==> src/rtl/btn_keypad.sv <==
// Five-button keypad to Hack keyboard codes with hold-to-repeat; all outputs registered,
// one-cycle press latency, no backpressure (key_event is a single-cycle strobe).
module btn_keypad #(
    parameter int unsigned REPEAT_DELAY  = 50_000_000,
    parameter int unsigned REPEAT_PERIOD = 10_000_000
) (
    input  logic        clk,
    input  logic        reset_n,
    input  logic [4:0]  btn,
    output logic [15:0] kbd_code,
    output logic        key_event,
    output logic        key_held
);

    typedef enum logic [1:0] {
        IDLE   = 2'd0,
        HELD   = 2'd1,
        REPEAT = 2'd2
    } state_t;

    localparam logic [31:0] DELAY_TC  = 32'(REPEAT_DELAY - 1);
    localparam logic [31:0] PERIOD_TC = 32'(REPEAT_PERIOD - 1);

    state_t      state, state_nxt;
    logic [2:0]  idx, idx_nxt;
    logic [31:0] cnt, cnt_nxt;
    logic [15:0] code_nxt;
    logic        event_nxt;
    logic        held_nxt;
    logic [2:0]  press_idx;
    logic [31:0] term_cnt;

    function automatic logic [2:0] lowest_set(input logic [4:0] b);
        logic [2:0] r;
        casez (b)
            5'b????1: r = 3'd0;
            5'b???10: r = 3'd1;
            5'b??100: r = 3'd2;
            5'b?1000: r = 3'd3;
            5'b10000: r = 3'd4;
            default:  r = 3'd0;
        endcase
        return r;
    endfunction

    function automatic logic [15:0] code_of(input logic [2:0] k);
        logic [15:0] c;
        case (k)
            3'd0:    c = 16'd128;
            3'd1:    c = 16'd131;
            3'd2:    c = 16'd130;
            3'd3:    c = 16'd132;
            3'd4:    c = 16'd133;
            default: c = 16'd0;
        endcase
        return c;
    endfunction

    assign press_idx = lowest_set(btn);
    assign term_cnt  = (state == HELD) ? DELAY_TC : PERIOD_TC;

    always_comb begin
        state_nxt = state;
        idx_nxt   = idx;
        cnt_nxt   = cnt;
        code_nxt  = kbd_code;
        event_nxt = 1'b0;
        held_nxt  = key_held;
        case (state)
            IDLE: begin
                if (btn != 5'd0) begin
                    state_nxt = HELD;
                    idx_nxt   = press_idx;
                    cnt_nxt   = 32'd0;
                    code_nxt  = code_of(press_idx);
                    event_nxt = 1'b1;
                    held_nxt  = 1'b1;
                end
            end
            HELD, REPEAT: begin
                // Release wins over a terminal count landing on the same edge.
                if (!btn[idx]) begin
                    state_nxt = IDLE;
                    cnt_nxt   = 32'd0;
                    code_nxt  = 16'd0;
                    held_nxt  = 1'b0;
                end else if (cnt == term_cnt) begin
                    state_nxt = REPEAT;
                    cnt_nxt   = 32'd0;
                    event_nxt = 1'b1;
                end else begin
                    cnt_nxt = cnt + 32'd1;
                end
            end
            default: begin
                state_nxt = IDLE;
                cnt_nxt   = 32'd0;
                code_nxt  = 16'd0;
                held_nxt  = 1'b0;
            end
        endcase
    end

    always_ff @(posedge clk or negedge reset_n) begin
        if (!reset_n) begin
            state     <= IDLE;
            idx       <= 3'd0;
            cnt       <= 32'd0;
            kbd_code  <= 16'd0;
            key_event <= 1'b0;
            key_held  <= 1'b0;
        end else begin
            state     <= state_nxt;
            idx       <= idx_nxt;
            cnt       <= cnt_nxt;
            kbd_code  <= code_nxt;
            key_event <= event_nxt;
            key_held  <= held_nxt;
        end
    end

endmodule

==> config.mk <==
export PLATFORM = ihp-sg13g2
export DESIGN_NAME = btn_keypad
export DESIGN_NICKNAME = d
export VERILOG_FILES = /design/src/rtl/btn_keypad.sv
export SDC_FILE = /design/constraint.sdc
export NUM_CORES = 1
export LEC_CHECK = 0
export BUFFER_PORTS_ARGS = -buffer_cell sg13g2_buf_2
export CAP_MARGIN = 25
export CORE_AREA = 25 25 126 129
export CTS_BUF_LIST = sg13g2_buf_8
export DETAILED_ROUTE_END_ITERATION = 6
export DIE_AREA = 0 0 151 154
export GPL_ROUTABILITY_DRIVEN = 0
export PLACE_DENSITY_LB_ADDON = 0.2
export SLEW_MARGIN = 20
export SYNTH_ARGS = -nofsm -noshare
export SYNTH_HDL_FRONTEND = slang
export SYNTH_SLANG_ARGS = --single-unit
==> constraint.sdc <==
create_clock -name clk -period 2.3 [get_ports clk]
set_clock_uncertainty 0.15 [all_clocks]
set_input_delay 0.115 -clock clk [delete_from_list [all_inputs] [get_ports clk]]
set_output_delay 0.115 -clock clk [all_outputs]
set_load 0.02 [all_outputs]
==> results.yml <==
cells_and_area:
  final_layout_size_suffix_gt1_share_pct: 7.21
  final_common_cell: "dfrbpq_1"
  n_antenna_cell: 0
  area_delta_synth_final_pct: 9.35
  mostFrequentLayoutCells: "dfrbpq_1 (42), o21ai_1 (33), inv_1 (28)"
  final_nets: 336
worst_setup_path:
  rrSetupSlack_ns: 0.57
  cp_cell_sequence: "dlygate4sd3_1 -> buf_2 -> or3_1 -> nor4_1 -> buf_1 -> buf_1 -> a21oi_1 -> o21ai_1"
  critical_path_class: "input pin to register"
  critical-path-slowest-cell: "dlygate4sd3_1"
  worstSetupEndpoint: "cnt[24]"
  worstReg2RegEnd: "cnt[31]"
  reg2regPathDepth: 6
  crit_fanout: 6
  critPathLaunch: "btn[0]"
  worstPathRequired_ns: 2.19
  cp-end-kind: "register"
  cp-start-kind: "input pin"
  rr_startpoint: "cnt[0]"
  max_stage_delay_ns: 0.36
  critPathArrivalTime_ns: 1.65
  crit_top_cell: "buf_1"
clock_tree:
  h-tree-depth: 3
  clk_pin_slew_ns: 0.03
  cts_tree: "built"
  cts-buffers-inserted: 9
  worstSkewPairLatency_ns: 0.17
  cts_setup_buffers: 0
  cts_buffer_depth: 2
  cts_sinks: 42
  clock-root-buffer: "buf_8"
global_route:
  grt_usage_pct: 5.02
  grt_pass1_wl_mm: 13.1
  grt_antenna_before_repair: 0
  grt_max_degree: 9
  grt_overflow_total: 0
  grt_pass1_vias: 2160
sta:
  tightest_slew_ns: 0.432
  slew_viol_final: 0
  rsz0062_at_grt: "false"
  maxSlewHeadroom_pct: 82.8
  drv_fanout: 0
  hold-worst-slack_ns: 0.0131
  period_needed_ns: 1.76
  setup_tns_ns: 0
  hold_violations: 0
  clock.fmax_mhz: 567
  setup_viol: 0
  period_share_pct: 76.7
pwr:
  p_seq_share_pct: 56.1
  p_sw_w: 0.000484
  intPower_w: 0.00150
  leakage_nw: 349
  sw_frac_of_total_pct: 24.4
  combPwrFrac_pct: 19.0
  power-per-cell-area_nw_per_um2: 409
  p_clk_share_pct: 24.9
  ir_worst_vdd_mv: 2.88
flow_run:
  max_cap_viol_count: 0
die:
  dieWidth_um: 151
  start_util_pct: 43.4
  core_area_um2: 10200
  taps: 0
  die_height_um: 154
  fp-row-count: 27
  die-area_um2: 23300
  io_pins: 25
logic_synthesis:
  ys_seq_area_share_pct: 46.3
  yosys_warnings: 1
  synth_seq_cells: 42
  synthCells: 298
  ys_types: 30
  avgSynthCellArea_um2: 14.9
  mappedNetlistArea_um2: 4440
route:
  routedLengthmetal2_mm: 4.20
  dr.pass1.iters: 4
  dr_wl_metal4_um: 145
  drt_iter0_drc: 148
  drcViolationCount: 0
  vias: 2093
  viasPerCell: 6.29
  routed_wl_mm: 7.91
  wire_per_inst_um: 23.8
  dr_wl_metal3_mm: 3.56
  ant_nets: 0
run_status:
  status: "complete, no violations"
placed_design:
  placement.io_buffers: 12
  dp_hpwl_mm: 5.98
min_path:
  hp-class: "input pin to register"
==> synthesized netlist by cell type <==
master     n  area, µm²
nor3_1     6       54.4
tielo      1       7.26
nand2_1   27        196
and3_1     3       38.1
buf_1     22        160
nor4_1    10        109
or3_1      1       12.7
inv_1     22        120
a22oi_1    5       54.2
dfrbpq_1  42       2060
xor2_1     3       43.5
nand3_1   11       99.8
nand3b_1   2       25.4
nand4_1   15        163
xnor2_1    7        102
buf_4      2       29.0
and2_1     9       81.6
a221oi_1   1       14.5
o21ai_1   33        299
nor3_2     1       16.3
a21oi_1   21        191
or2_1      2       18.1
nor4_2     2       43.5
and4_1     3       43.5
a21o_1     7       88.9
mux2_1     4       72.6
or4_1      3       43.5
nor2_1    23        167
nor2b_1    7       63.5
nand2b_1   3       27.2
==> layer usage <==
| metal | global-route usage (%) | share of wire (%) | vias to the layer above |
|---|---|---|---|
| Metal5 | 0 | 0 | - |
| Metal4 | 0 | 1.8 | 0 |
| Metal3 | 7.92 | 45 | 23 |
| Metal2 | 12.6 | 53 | 949 |
| Metal1 | - | - | 1121 |
==> sequential cells by signal, summed over array words and instances, names as in the netlist <==
name	cells
cnt	32
state	2
kbd_code	4
key_event	1
idx	3
==> cells by family (layout without fill, tap and decap cells) <==
kind of cell,after synthesis,after routing,synth area share (%)
AO/OA/AOI/OAI,67,67,14.6
XOR/XNOR,10,10,3.27
buffers and inverters,46,70,6.94
flip-flops,42,42,46.3
multiplexers,4,4,1.63
other,1,12,0.163
AND/OR/NAND/NOR,128,128,27.1
==> worst min-delay path by stage <==
stage	depth (start not counted)	start	slack (ns)	end
after floorplan	0	reset_n	0.06	cnt[0]
after global placement	2	kbd_code[1]	0.14	kbd_code[1]
after detailed placement	2	kbd_code[1]	0.14	kbd_code[1]
after CTS	3	btn[0]	0.005	idx[1]
after global routing	3	btn[1]	0.02	idx[1]
final	3	btn[1]	0.01	idx[0]
==> worst max-delay path, delay by kind of cell <==
family          cells  cell delay, ns
simple gates        2            0.55
buf+inv             4            0.84
compound gates      2            0.16
==> repair_timing <==
item / CTS / global route
gates resized for setup: 0 / 0
hold buffers: 1 / 1
endpoints found under the hold margin: 1 / 1
==> stage by stage <==
step | power [W] | std cells | cell area (µm²) | util (%) | worst slack [ns]
after global placement | 0.00150 | 316 | 4580 | 44.7 | 0.591
after global routing | 0.00208 | 333 | 4860 | 47.4 | 0.399
final | 0.00199 | 333 | 4860 | 47.4 | 0.535
after floorplan | 0.00138 | 309 | 4520 | - | 0.710
after CTS | 0.00200 | 332 | 4840 | 47.3 | 0.520
after detailed placement | 0.00150 | 316 | 4580 | 44.7 | 0.566
==> power by group through the flow <==
stage,clock network (W),logic (W),registers (W)
2_1_floorplan,0,0.000248,0.00114
3_3_place_gp,0,0.000373,0.00112
3_5_place_dp,0,0.000374,0.00113
4_1_cts,0.000506,0.000381,0.00112
5_1_grt,0.000533,0.000424,0.00112
6_report,0.000495,0.000377,0.00112
==> layout make-up <==
type / instances / area [µm²]
Clock buffer: 9 / 212
Clock inverter: 6 / 32.7
Fill cell: 634 / 5380
Inverter: 22 / 120
Multi-Input combinational cell: 209 / 2070
Sequential cell: 42 / 2060
Tie cell: 12 / 87.1
Timing Repair Buffer: 33 / 279
Power figures use the tool's default switching activity.
